File: src/rtl/ysyx_22041207_pkg.sv
// Shared types and constants for the ysyx_22041207 memory-side blocks.
package ysyx_22041207_pkg;

  // Read arbiter transaction phases: wait for a request, present the
  // address downstream, then forward the returning data to the owner.
  typedef enum logic [1:0] {
    RD_IDLE = 2'd0,
    RD_ADDR = 2'd1,
    RD_DATA = 2'd2
  } rd_state_e;

  // Owner id of the outstanding read transaction.
  localparam logic OWN_IF = 1'b0;
  localparam logic OWN_LS = 1'b1;

endpackage

File: src/rtl/ysyx_22041207_rd_arbiter.sv
// Two-requester (IF / LS) read arbiter with a single outstanding transaction.
// LS normally wins; a saturating streak counter lets a waiting IF through
// after MAX_LS_STREAK back-to-back LS grants so instruction fetch never starves.
module ysyx_22041207_rd_arbiter
  import ysyx_22041207_pkg::*;
#(
  parameter int ADDR_W        = 64,
  parameter int DATA_W        = 64,
  parameter int MAX_LS_STREAK = 4
) (
  input  logic              clk,
  input  logic              rst_n,
  input  logic              if_r_valid_i,
  output logic              if_r_ready_o,
  input  logic [ADDR_W-1:0] if_r_addr_i,
  input  logic [7:0]        if_r_size_i,
  output logic              if_data_valid_o,
  input  logic              if_data_ready_i,
  input  logic              ls_r_valid_i,
  output logic              ls_r_ready_o,
  input  logic [ADDR_W-1:0] ls_r_addr_i,
  input  logic [7:0]        ls_r_size_i,
  output logic              ls_data_valid_o,
  input  logic              ls_data_ready_i,
  output logic [DATA_W-1:0] s_data_read_o,
  output logic              m_r_valid_o,
  input  logic              m_r_ready_i,
  output logic [ADDR_W-1:0] m_r_addr_o,
  output logic [7:0]        m_r_size_o,
  input  logic              m_data_valid_i,
  output logic              m_data_ready_o,
  input  logic [DATA_W-1:0] m_data_read_i
);

  localparam int STREAK_W = (MAX_LS_STREAK < 1) ? 1 : $clog2(MAX_LS_STREAK + 1);
  localparam logic [STREAK_W-1:0] STREAK_MAX = STREAK_W'(MAX_LS_STREAK);
  localparam logic [STREAK_W-1:0] STREAK_ONE = STREAK_W'(1);

  rd_state_e           state_r;
  rd_state_e           state_s;
  logic                owner_r;
  logic [ADDR_W-1:0]   addr_r;
  logic [7:0]          size_r;
  logic [STREAK_W-1:0] streak_r;
  logic                grant_s;
  logic                win_ls_s;
  logic                owner_rdy_s;
  logic                data_done_s;

  // LS wins unless IF is waiting and LS has already used its full streak.
  function automatic logic pick_ls(input logic if_v, input logic ls_v,
                                   input logic streak_full);
    return ls_v && !(if_v && streak_full);
  endfunction

  // Winner selection and data-phase handshake terms.
  always_comb begin
    win_ls_s    = pick_ls(if_r_valid_i, ls_r_valid_i, streak_r == STREAK_MAX);
    owner_rdy_s = (owner_r == OWN_LS) ? ls_data_ready_i : if_data_ready_i;
    data_done_s = (state_r == RD_DATA) && m_data_valid_i && owner_rdy_s;
  end

  // Next-state logic; a grant only ever happens from IDLE.
  always_comb begin
    state_s = state_r;
    grant_s = 1'b0;
    case (state_r)
      RD_IDLE: begin
        if (if_r_valid_i || ls_r_valid_i) begin
          grant_s = 1'b1;
          state_s = RD_ADDR;
        end else begin
          state_s = RD_IDLE;
        end
      end
      RD_ADDR: begin
        if (m_r_ready_i) begin
          state_s = RD_DATA;
        end else begin
          state_s = RD_ADDR;
        end
      end
      RD_DATA: begin
        if (data_done_s) begin
          state_s = RD_IDLE;
        end else begin
          state_s = RD_DATA;
        end
      end
      default: state_s = RD_IDLE;
    endcase
  end

  // State, captured request and fairness streak; reset drops any transaction.
  always_ff @(posedge clk) begin
    if (!rst_n) begin
      state_r  <= RD_IDLE;
      owner_r  <= OWN_IF;
      addr_r   <= '0;
      size_r   <= 8'h00;
      streak_r <= '0;
    end else begin
      state_r <= state_s;
      if (grant_s) begin
        owner_r <= win_ls_s ? OWN_LS : OWN_IF;
        addr_r  <= win_ls_s ? ls_r_addr_i : if_r_addr_i;
        size_r  <= win_ls_s ? ls_r_size_i : if_r_size_i;
        if (!win_ls_s) begin
          streak_r <= '0;
        end else if (if_r_valid_i && (streak_r != STREAK_MAX)) begin
          streak_r <= streak_r + STREAK_ONE;
        end else begin
          streak_r <= streak_r;
        end
      end
    end
  end

  assign if_r_ready_o    = grant_s && !win_ls_s;
  assign ls_r_ready_o    = grant_s && win_ls_s;
  assign m_r_valid_o     = (state_r == RD_ADDR);
  assign m_r_addr_o      = addr_r;
  assign m_r_size_o      = size_r;
  assign m_data_ready_o  = (state_r == RD_DATA) && owner_rdy_s;
  assign if_data_valid_o = (state_r == RD_DATA) && (owner_r == OWN_IF) && m_data_valid_i;
  assign ls_data_valid_o = (state_r == RD_DATA) && (owner_r == OWN_LS) && m_data_valid_i;
  assign s_data_read_o   = m_data_read_i;

endmodule

File: config.mk
export PLATFORM = asap7
export DESIGN_NAME = ysyx_22041207_rd_arbiter
export DESIGN_NICKNAME = d
export VERILOG_FILES = /design/src/rtl/ysyx_22041207_pkg.sv /design/src/rtl/ysyx_22041207_rd_arbiter.sv
export SDC_FILE = /design/constraint.sdc
export NUM_CORES = 1
export LEC_CHECK = 0
export ABC_CLOCK_PERIOD_IN_PS = 340
export BUFFER_PORTS_ARGS = -buffer_cell BUFx2_ASAP7_75t_R
export CORE_ASPECT_RATIO = 1.2
export CORE_MARGIN = 1.5
export CORE_UTILIZATION = 30
export CORNER = WC
export CTS_CLUSTER_DIAMETER = 40
export DETAILED_ROUTE_END_ITERATION = 10
export SLEW_MARGIN = 20
export SYNTH_ARGS = -nofsm -noshare
export SYNTH_HDL_FRONTEND = slang
export SYNTH_SLANG_ARGS = --single-unit
File: constraint.sdc
# times in ps, capacitances in fF
create_clock -name clk -period 340 [get_ports clk]
set_input_delay 17 -clock clk [delete_from_list [all_inputs] [get_ports clk]]
set_output_delay 17 -clock clk [all_outputs]
set_load 3 [all_outputs]
* Word-level counts from Yosys, hierarchy flattened
Cells that the tools add are included.
** Operators by class
- Multiplexer cells :: 12
- Reduce and logical (&&, ||, !) cells :: 17
- Add/sub/neg operators :: 1
- Bitwise gates (word level) :: 1
- Equality and inequality tests :: 5
** Operator list (number)
- two-way mux 64 bit :: 1
- logical AND 1 bit :: 12
- two-way mux 8 bit :: 1
- two-way mux 3 bit :: 2
- case mux 2 bit (3 select lines) :: 1
- two-way mux 1 bit :: 5
- two-way mux 2 bit :: 2
- adder 3 x 1 -> 3 bit, second input constant :: 1
- equality test 3 bit, second input constant :: 1
- inequality test 3 bit, second input constant :: 1
- equality test 2 x 1 -> 1 bit, second input constant :: 1
- equality test 2 bit, second input constant :: 1
- zero test 1 bit :: 2
- zero test 2 bit :: 1
- inequality test 2 x 1 -> 1 bit, second input constant :: 1
- AND reduction 2 bit :: 1
- logical OR 1 bit :: 1
- NOT 1 bit :: 1
** Word-level totals
- Word-level logic and storage cells :: 41
- Flip-flop bits (word level) :: 78
- Input bits :: 216

* Logic depth before layout (Yosys ltp)
Gate-level depths: netlist of run 1.
- Word-level depth :: 6
- Depth in mapped cells :: 7
- Mapped depth without buffers :: 4

* Least setup slack after synthesis of run 1
OpenSTA, ideal clock, no wires.
- Path type :: reg2reg
- Start :: register state_r[0]
- End :: register addr_r[0] (netlist: m_r_addr_o[0])
- Library setup time :: 28.3 ps
- Data arrival time :: 312.6 ps
- Setup slack :: -0.9 ps
- Data required time :: 311.7 ps
- Cell stages (with the launch flop) :: 7
- Cells stage by stage :: DFFHQNx1 BUFx6f AND3x1 OA31x2 BUFx2 AO22x1 OA21x2
** Between the ends
- Longest elaborated chain between the ends :: 2
** Ends and longest elaborated chain
- start: declaration :: line ysyx_22041207_rd_arbiter.sv:39 : rd_state_e state_r;
- start signal: assignment :: line ysyx_22041207_rd_arbiter.sv:103 : state_r <= state_s;
- zero test 2 bit :: line ysyx_22041207_rd_arbiter.sv:67 : case (state_r)
- two-way mux 1 bit :: line ysyx_22041207_rd_arbiter.sv:67
- end signal: assignment :: line ysyx_22041207_rd_arbiter.sv:106 : addr_r <= win_ls_s ? ls_r_addr_i : if_r_addr_i;
- end: declaration :: line ysyx_22041207_rd_arbiter.sv:42 : logic [ADDR_W-1:0] addr_r;
Every way passes these cells.
A chain may end at the register's enable or synchronous reset.

* Final worst setup path of run 1
- Start :: register state_r[1]
- End :: register addr_r[19] (netlist: m_r_addr_o[19])
Same word-level chain as after synthesis.

==> metrics.md, run 1 <==
| Metric | Value |
|---|---|
| Die ar. | `298.5 um^2` |
| WP data arrival | `roughly 460 ps` |
| Diode count | `0` |
| Power density over cell area | `7333 mW/mm^2` |
| Status | `complete, but fails checks` |
| Gr usage total | `8.082%` |
| CTS sink cnt | `78` |
| Core Region | `199.5 um^2` |
| Grt ovf | `0` |
| Avg Synthesized Cell Area | `0.1195 um^2` |
| Biggest cell delay along the critical path | `95 ps` |
| #FFs+latches synth | `78` |
| Hold Path Class | `in2reg` |
| Initial core utilization | `30.61%` |
| CTS tree | `built` |
| Die W | `16.02 um` |
| Vias in the first global route | `about 6100` |
| Worst Path Required | `413 ps` |
| Critical path launch point | `state_r[1]` |
| Util after Layout | `between 40% and 50%` |
| Post-DP HPWL | `1385 um` |
| Synth Cell Area | `61.06 um^2` |
| Fmax | `2599 MHz` |
| Commonest cells after routing, fill and taps aside | `453 x BUFx2, 78 x INVx1, 78 x DFFHQNx1` |
| Worst-margin pin slew | `98.00 ps` |
| Clock buffer count from CTS | `9` |
| Multi-input logic area | `26.90 um^2` |
| Warnings from Yosys | `1` |
| R2r startpoint | `state_r[1]` |
| Synth unique cells | `23` |
| Core Rows | `57` |
| Final Slew Violations | `0` |
| CP Launch Type | `register` |
| Crit Path Max Fanout | `11` |
| Layout cell share with drive strength beyond 1 | `around 65%` |
| Most frequent CP cell | `BUFx4f` |
| ANT nets after route | `0` |
| Worst Skew | `5.053 ps` |
| Final WS setup | `-44.70 ps` |
| Global-route wire length before repair | `3092 um` |
| GR Util M4 | `roughly 3.4%` |
| Sequential area share after synthesis | `37.25%` |
| Clock latency on the worst-skew pair | `just over 90 ps` |
| Cell count after synthesis | `511` |
| Placer congestion estimate | `0.5588` |
| WHS Path Cells | `4` |
| Fillers | `935` |
| Number of vias per cell | `6.291` |
| Die height | `18.63 um` |
| Largest net degree at the start of global routing | `40` |
| Violated checks | `negative setup slack` |
| Critical Path End | `m_r_addr_o[19]` |
| VDD IR max | `3.003 mV` |
| I/O pin cnt | `358` |
| WHS | `about 4.6 ps` |
| Seq. cell area | `22.74 um^2` |
| CP Cell Sequence | `BUFx3, AND3x1, OA31x2, BUFx4f, BUFx4f, AO22x1, OA21x2` |
| Tcrit/Tclk final | `113.1%` |
| Worst setup EP type | `register` |
| Syn Nets | `roughly 730` |
| Total detailed-routing wirelength | `2147 um` |
| GRT busiest layer | `M2` |
| Clock slew at reported path FFs | `36 ps` |
| Drt first pass iters | `4` |
| Fin. Hold Viols | `0` |
| Area Growth Syn to Fin | `58.74%` |
| Wire length per cell | `2.103 um` |
| Max Root-Sink Buffers | `2` |
| CTS H-tree depth | `3` |
| Commonest non-fill, non-tap cell in the layout | `BUFx2` |
| FF-to-FF path depth | `7` |
| DRC Markers | `0` |
| P_leak | `1227 nW` |
| M3 Usage GRT | `15.37%` |
| Final nets | `between 1000 and 1500` |
| M2 Use GR | `16.15%` |
| Post-route minimum period | `384.7 ps` |
| I/O Buffers | `roughly 230` |
| RSZ-0062 raised after global routing | `yes` |
| Root buf cell | `BUFx4` |
| Vias | `6423` |
| Critical-path top delay cell | `DFFHQNx1` |
| Reg2reg setup slack | `-45 ps` |
| Max Cap Violations | `0` |
| RR Endpoint | `m_r_addr_o[19]` |
| Slew HR | `69.37%` |
| Critical path class | `reg2reg` |
| First DRT Iteration DRCs | `80` |
| Final setup fails | `77` |
-- critical path, delay by kind of cell, from the launching register on --
family                 cells  cell delay, ps
and+or+nand+nor            1              34
buffers and inverters      3             116
DFF                        1              95
AOI/OAI and AO/OA          3             118
-- routing by layer --
layer,wire [um],vias to the layer above
M3,964,539
M4,267,236
M7,0,-
M1,-,2448
M5,205,26
M2,706,3174
M6,3,0
-- cell type report --
class	instances	area share (%)
tap	114	3.430
sequential	78	23.47
inverter	80	3.655
timing repair buffer	484	38.54
multi-input combinational	249	27.75
clock buffer	16	3.159
-- cells by family after synthesis --
group / after synthesis / share of synthesized area (%)
AND/OR/NAND/NOR: 91 / 13.40
XOR/XNOR: 2 / 0.5253
flip-flops: 78 / 37.25
AO/OA/AOI/OAI: 156 / 29.94
buffers and inverters: 184 / 18.89
-- Yosys cell counts --
cell type / instances / share of area (%)
AND2x2: 5 / 0.72
AND2x4: 1 / 0.24
AND3x1: 77 / 11
AND5x1: 1 / 0.19
AO21x1: 4 / 0.57
AO22x1: 72 / 15
AO31x2: 1 / 0.38
AOI21x1: 1 / 0.19
BUFx2: 95 / 11
BUFx4f: 7 / 1.3
BUFx6f: 2 / 0.48
DFFHQNx1: 78 / 37
INVx1: 80 / 5.7
NAND2x1: 3 / 0.43
NAND2x2: 1 / 0.24
NAND3x1: 1 / 0.26
NOR2x1: 1 / 0.14
OA211x2: 2 / 0.38
OA21x2: 73 / 12
OA31x2: 1 / 0.36
OAI21x1: 2 / 0.38
OR3x1: 1 / 0.14
XNOR2x2: 2 / 0.53
-- stage by stage --
stage | setup slack [ps] | instances | setup TNS (ps) | power [mW] | cell area [um^2]
after detailed placement | -8.711 | 773 | -188.7 | 0.4453 | 75.63
after global routing | -56.86 | 1021 | -3661 | 0.7306 | 96.93
after floorplan | -0.8908 | 511 | -53.37 | 0.4050 | 61.06
after global placement | -5.396 | 773 | -126.6 | 0.4442 | 75.63
after CTS | -40.00 | 967 | -2650 | 0.6996 | 92.47
final | -44.70 | 1021 | -2716 | 0.7107 | 96.93
-- sequential cells by signal, summed over array words and instances (netlist names) --
name,cells
state_r,2
m_r_addr_o,64
m_r_size_o,8
owner_r,1
streak_r,3
-- report_power, final --
part,internal [mW],leakage [nW],switching [mW]
logic,0.129,950,0.108
clock network,0.145,61.5,0.0780
registers,0.243,215,0.00654
total,0.517,1230,0.192
-- how the worst min path moves through the flow --
| stage | startpoint | slack (ps) | endpoint |
|---|---|---|---|
| after global placement | m_data_read_i[12] | 34 | s_data_read_o[12] |
| after floorplan | m_r_ready_i | 30 | state_r[1] |
| final | if_r_addr_i[25] | 5 | m_r_addr_o[25] |
| after global routing | if_r_addr_i[6] | -0.6 | m_r_addr_o[6] |
| after detailed placement | m_data_read_i[12] | 34 | s_data_read_o[12] |
| after CTS | ls_r_addr_i[48] | -20 | m_r_addr_o[48] |
-- repair_timing --
item | CTS | global route
resized for setup | 26 | 15
setup buffers | 13 | 1
pin swaps | 4 | 2
gates cloned | 4 | 0
endpoints found under the setup margin | 67 | 80
hold endpoints to repair | 77 | 42
hold buffers | 162 | 53
Power figures use the tool's default switching activity.
==> run 2: changes to the inputs <==
- PLACE_DENSITY: not set -> 0.62
==> metrics.md, run 2 (synthesis gave the netlist of run 1 again) <==
| Metric | Value |
|---|---|
| M3 WL | `1013 um (+5.1%)` |
| Vias in the first global route | `6268 (+2.8%)` |
| CTS tree | `built` |
| Final setup fails | `79 (+2.6%)` |
| Status | `complete, but fails checks` |
| Worst Path Required | `415 ps (+2 ps)` |
| P_leak | `1272 nW (+3.7%)` |
| Power Total | `0.6580 mW (-7.4%)` |
| Post-DP HPWL | `1428 um (+3.1%)` |
| Diode count | `0 (unchanged)` |
| Violated checks | `negative setup slack` |
| Die height | `18.63 um (unchanged)` |
| Max Cap Violations | `0 (unchanged)` |
| FF-to-FF path depth | `6 (-1)` |
| Fmax | `2644 MHz (+1.7%)` |
| Root buf cell | `BUFx4` |
| Clock latency on the worst-skew pair | `96 ps (+3 ps)` |
| I/O Buffers | `229 (unchanged)` |
| WP data arrival | `454 ps (-5 ps)` |
| CTS sink cnt | `78 (unchanged)` |
| Fin. Hold Viols | `0 (unchanged)` |
| Post-route insts no fill | `1056 (+3.4%)` |
| Post-route minimum period | `378.3 ps (-6.436 ps)` |
| Core Region | `199.5 um^2 (unchanged)` |
| Util after Layout | `49.84% (+1.2 points)` |
| M4 WL post-DR | `234 um (-12%)` |
| Critical Path End | `m_r_addr_o[1]` |
| Initial core utilization | `30.61% (unchanged)` |
| Gr usage total | `7.969% (-0.11 points)` |
| Power density over cell area | `6619 mW/mm^2 (-9.7%)` |
| Vias | `6572 (+2.3%)` |
| Largest net degree at the start of global routing | `31 (-23%)` |
| Tcrit/Tclk final | `111.3% (-1.9 points)` |
| Wire length per cell | `2.056 um (-2.2%)` |
| Crit Path Max Fanout | `30 (+19)` |
| Critical path launch point | `state_r[0]` |
| Worst setup EP type | `register` |
| Number of vias per cell | `6.223 (-1.1%)` |
| Final WS setup | `-38.26 ps (+6.436 ps)` |
| Global-route wire length before repair | `3078 um (-0.45%)` |
| Layout cell share with drive strength beyond 1 | `68.58% (+3.6 points)` |
| Placer congestion estimate | `0.5615 (+0.48%)` |
| RR Endpoint | `m_r_addr_o[1]` |
| R2r startpoint | `state_r[0]` |
| Die W | `16.02 um (unchanged)` |
| ANT nets after route | `0 (unchanged)` |
| Clock slew at reported path FFs | `43 ps (+6 ps)` |
| Worst-margin pin slew | `118.8 ps (+20.81 ps)` |
| Commonest non-fill, non-tap cell in the layout | `BUFx2` |
| CTS H-tree depth | `3 (unchanged)` |
| Wl on M2 | `727 um (+3.0%)` |
| Core Rows | `57 (unchanged)` |
| Worst Skew | `8.007 ps (+2.954 ps)` |
| Commonest cells after routing, fill and taps aside | `476 x BUFx2, 78 x INVx1, 78 x DFFHQNx1` |
| Final Slew Violations | `0 (unchanged)` |
| VDD IR max | `3.382 mV (+13%)` |
| Grt ovf | `0 (unchanged)` |
| DRC Markers | `0 (unchanged)` |
| Die ar. | `298.5 um^2 (unchanged)` |
| WHS | `6.741 ps (+2.169 ps)` |
| Slew HR | `62.87% (-6.5 points)` |
| Max reg flops | `64 (unchanged)` |
| Hold Path Class | `in2reg` |
| Max Root-Sink Buffers | `2 (unchanged)` |
| CP Launch Type | `register` |
| RSZ-0062 raised after global routing | `yes` |
| Final nets | `1153 (+3.1%)` |
| Inst Count DP | `775 (+0.26%)` |
| Total detailed-routing wirelength | `2171 um (+1.1%)` |
| Area Growth Syn to Fin | `62.80%` |
| First DRT Iteration DRCs | `60 (-25%)` |
| I/O pin cnt | `358 (unchanged)` |
| Drt first pass iters | `2 (-2)` |
| Reg2reg setup slack | `-38 ps (+6 ps)` |
| Critical path class | `reg2reg` |
| Clock buffer count from CTS | `9 (unchanged)` |
## run 2: worst max-delay path: stages, from the launching register on
cell	delay, ps
DFFHQNx1	102
AND2x4	39
OA21x2	40
BUFx2	46
BUFx12f	39
AND3x1	45
OA21x2	33
## run 2: where the power goes
group / internal [mW] / leakage (nW) / switching [mW]
Sequential: 0.243 / 215 / 0.00642
Combinational: 0.143 / 1020 / 0.113
Clock: 0.0697 / 33.8 / 0.0813
## run 2: final cells by class
class,instances,area [um^2]
Tap cell,114,3.324
Inverter,80,3.543
Fill cell,864,100.0
Timing Repair Buffer,519,40.61
Sequential cell,78,22.74
Clock buffer,11,1.429
Multi-Input combinational cell,249,27.28
Clock inverter,5,0.4811
## run 2: how the worst min path moves through the flow
stage	startpoint	end	cells past startpoint
detailed placement	m_data_read_i[11]	s_data_read_o[11]	0
CTS	ls_r_addr_i[48]	m_r_addr_o[48]	3
floorplan	m_r_ready_i	state_r[1]	2
global placement	m_data_read_i[11]	s_data_read_o[11]	0
global route	ls_r_addr_i[47]	m_r_addr_o[47]	4
finish	ls_r_addr_i[47]	m_r_addr_o[47]	4
## run 2: layer usage
metal / vias up / global-route usage (%) / part of all wire (%)
M1: 2518 / - / -
M2: 3261 / 14.85 / 33
M3: 536 / 16.14 / 47
M4: 219 / 3.520 / 11
M5: 38 / 4.280 / 8.5
M6: 0 / 0.4893 / 0.51
M7: - / 0 / 0
## run 2: what timing repair did
item,in CTS,in global routing
hold buffers,162,75
cloned,3,4
pin swaps,15,12
setup endpoints to repair,54,80
setup buffers,13,8
resized for setup,55,25
hold endpoints to repair,77,65
## run 2: stage by stage
step	setup TNS [ps]	setup slack (ps)	instance area (um^2)
floorplan	-53.37	-0.8908	61.06
global placement	0	5.834	75.85
detailed placement	0	1.039	75.85
CTS	-2423	-41.59	92.42
global route	-2948	-54.63	99.41
finish	-2243	-38.26	99.41
==> run 3: changes to the inputs <==
- ABC_CLOCK_PERIOD_IN_PS: 340 -> 410
- PLACE_DENSITY: 0.62 -> 0.6
- clock period: 340 -> 410 ps (I/O delays scaled with it)
==> metrics.md, run 3 (synthesis gave the netlist of run 1 again) <==
| Metric | Value |
|---|---|
| Status | `complete, no violations` |
| Worst Path Required | `483 ps (+68 ps)` |
| P_leak | `1125 nW (-12%)` |
| I/O pin cnt | `358 (unchanged)` |
| Final setup fails | `0 (-100%)` |
| Fin area | `90.73 um^2 (-8.7%)` |
| Core Rows | `57 (unchanged)` |
| Seq. cell area | `22.74 um^2 (unchanged)` |
| Slew HR | `51.32% (-12 points)` |
| Post-route minimum period | `397.0 ps (+18.73 ps)` |
| CP Cell Sequence | `AND2x4, OA21x2, BUFx2, BUFx5, AND3x1, OA21x2, BUFx2` |
| Drt first pass iters | `3 (+1)` |
| Die ar. | `298.5 um^2 (unchanged)` |
| Flop pwr share | `40.7% (+2.7 points)` |
| Inst Count DP | `763 (-1.5%)` |
| Clock slew at reported path FFs | `37 ps (-6 ps)` |
| I/O Buffers | `229 (unchanged)` |
| Place WS | `34.39 ps (+33.35 ps)` |
| M2 Use GR | `15.03% (+0.18 points)` |
| Max Cap Violations | `0 (unchanged)` |
| Core Region | `199.5 um^2 (unchanged)` |
| P_sw | `0.1513 mW (-25%)` |
| Logic pwr share | `36.5% (-2.6 points)` |
| Grt ovf | `0 (unchanged)` |
| Clock buffer count from CTS | `9 (unchanged)` |
| Fin. Hold Viols | `0 (unchanged)` |
| Commonest cells after routing, fill and taps aside | `416 x BUFx2, 79 x INVx1, 78 x DFFHQNx1` |
| M4 WL post-DR | `235 um (+0.43%)` |
| Max reg flops | `64 (unchanged)` |
| Die W | `16.02 um (unchanged)` |
| Worst setup EP type | `register` |
| Multi-input logic area | `26.78 um^2 (-1.8%)` |
| Critical-path top delay cell | `DFFHQNx1` |
| Initial core utilization | `30.61% (unchanged)` |
| Final Slew Violations | `0 (unchanged)` |
| CTS tree | `built` |
| Tcrit/Tclk final | `96.83% (-14 points)` |
| Placed inst area | `74.46 um^2 (-1.8%)` |
| Wire length per cell | `2.094 um (+1.9%)` |
| CP Launch Type | `register` |
| M3 WL | `903 um (-11%)` |
| M3 Usage GRT | `14.57% (-1.6 points)` |
| Global-route wire length before repair | `2906 um (-5.6%)` |
| VDD IR max | `1.659 mV (-51%)` |
| RSZ-0062 raised after global routing | `no` |
| Clock power frac | `22.7% (-0.2 points)` |
| Largest net degree at the start of global routing | `50 (+61%)` |
| DRC Markers | `0 (unchanged)` |
| Critical path class | `reg2reg` |
| Layout cell share with drive strength beyond 1 | `62.57% (-6.0 points)` |
| Final WS setup | `13.01 ps (+51.27 ps)` |
| Vias | `6106 (-7.1%)` |
| Post-Route Setup TNS | `0 ps (+2243 ps)` |
| Power Total | `0.5095 mW (-23%)` |
| Gr usage total | `7.549% (-0.42 points)` |
| Hold Path Class | `in2reg` |
| Fillers | `955 (+11%)` |
| Area Growth Syn to Fin | `48.59%` |
| Util after Layout | `45.49% (-4.3 points)` |
| CTS H-tree depth | `3 (unchanged)` |
| Biggest cell delay along the critical path | `98 ps (-4 ps)` |
| Max Root-Sink Buffers | `2 (unchanged)` |
| Worst Skew | `5.794 ps (-2.213 ps)` |
| First DRT Iteration DRCs | `66 (+10%)` |
| Worst-margin pin slew | `155.8 ps (+36.96 ps)` |
| Diode count | `0 (unchanged)` |
| Post-DP HPWL | `1374 um (-3.7%)` |
| Die height | `18.63 um (unchanged)` |
| CTS sink cnt | `78 (unchanged)` |
| Number of vias per cell | `6.301 (+1.3%)` |
| Power density over cell area | `5616 mW/mm^2 (-15%)` |
| Internal power | `0.3571 mW (-22%)` |
| GR Util M4 | `3.403% (-0.12 points)` |
| Root buf cell | `BUFx4` |
| Worst Path Buf+Inv | `3 (+1)` |
| GRT busiest layer | `M2` |
| Crit Path Max Fanout | `25 (-17%)` |
| Final nets | `1066 (-7.5%)` |
| Sw Share | `29.70% (-0.83 points)` |
| Commonest non-fill, non-tap cell in the layout | `BUFx2` |
| Placer congestion estimate | `0.5532 (-1.5%)` |
| Wl on M2 | `708 um (-2.6%)` |
| Vias in the first global route | `5901 (-5.9%)` |
| Top delay family on crit path | `buffers and inverters` |
| Clock latency on the worst-skew pair | `92 ps (-3 ps)` |
| ANT nets after route | `0 (unchanged)` |
| WP data arrival | `470 ps (+17 ps)` |
| Fmax | `2519 MHz (-4.7%)` |
| WHS | `7.249 ps (+0.5079 ps)` |
| Post-route insts no fill | `969 (-8.2%)` |
| Total detailed-routing wirelength | `2029 um (-6.5%)` |
==> run 3: tightest hold or removal path, delay by kind of cell <==
kind | cells | cell delay (ps)
AOI/OAI and AO/OA | 1 | 34
buffers and inverters | 2 | 50
and+or+nand+nor | 1 | 21
==> run 3: layout make-up <==
cell class | count | area share [%]
clock buffer | 14 | 1.752
timing repair buffer | 432 | 35.96
tap | 114 | 3.664
multi-input combinational | 249 | 29.52
sequential | 78 | 25.07
inverter | 80 | 3.873
clock inverter | 2 | 0.1607
==> run 3: what timing repair did <==
item	CTS	global route
hold endpoints to repair	76	23
gates resized for setup	5	14
setup buffers	5	7
pin swaps	0	3
hold buffers	153	23
cloned	0	3
endpoints found under the setup margin	2	20
==> run 3: worst paths after layout <==
kind,startpoint,end,slack [ps],cells past startpoint
worst max-delay path,state_r[1],m_r_addr_o[10],13,7
worst max register to register,state_r[1],m_r_addr_o[10],13,7
worst min register to register,owner_r,owner_r,132,2
worst min-delay path,if_r_addr_i[3],m_r_addr_o[3],7,4
==> run 3: power groups by stage <==
stage | registers [mW] | logic [mW] | clock network, mW
6_report | 0.208 | 0.186 | 0.116
5_1_grt | 0.208 | 0.195 | 0.124
4_1_cts | 0.208 | 0.177 | 0.120
3_5_place_dp | 0.215 | 0.151 | 0
3_3_place_gp | 0.215 | 0.150 | 0
2_1_floorplan | 0.214 | 0.122 | 0
==> run 3: metal layers <==
metal | share of wire (%) | vias to the layer above
M7 | 0 | -
M6 | 0.15 | 0
M5 | 8.7 | 26
M4 | 12 | 215
M3 | 45 | 466
M2 | 35 | 3055
M1 | - | 2344
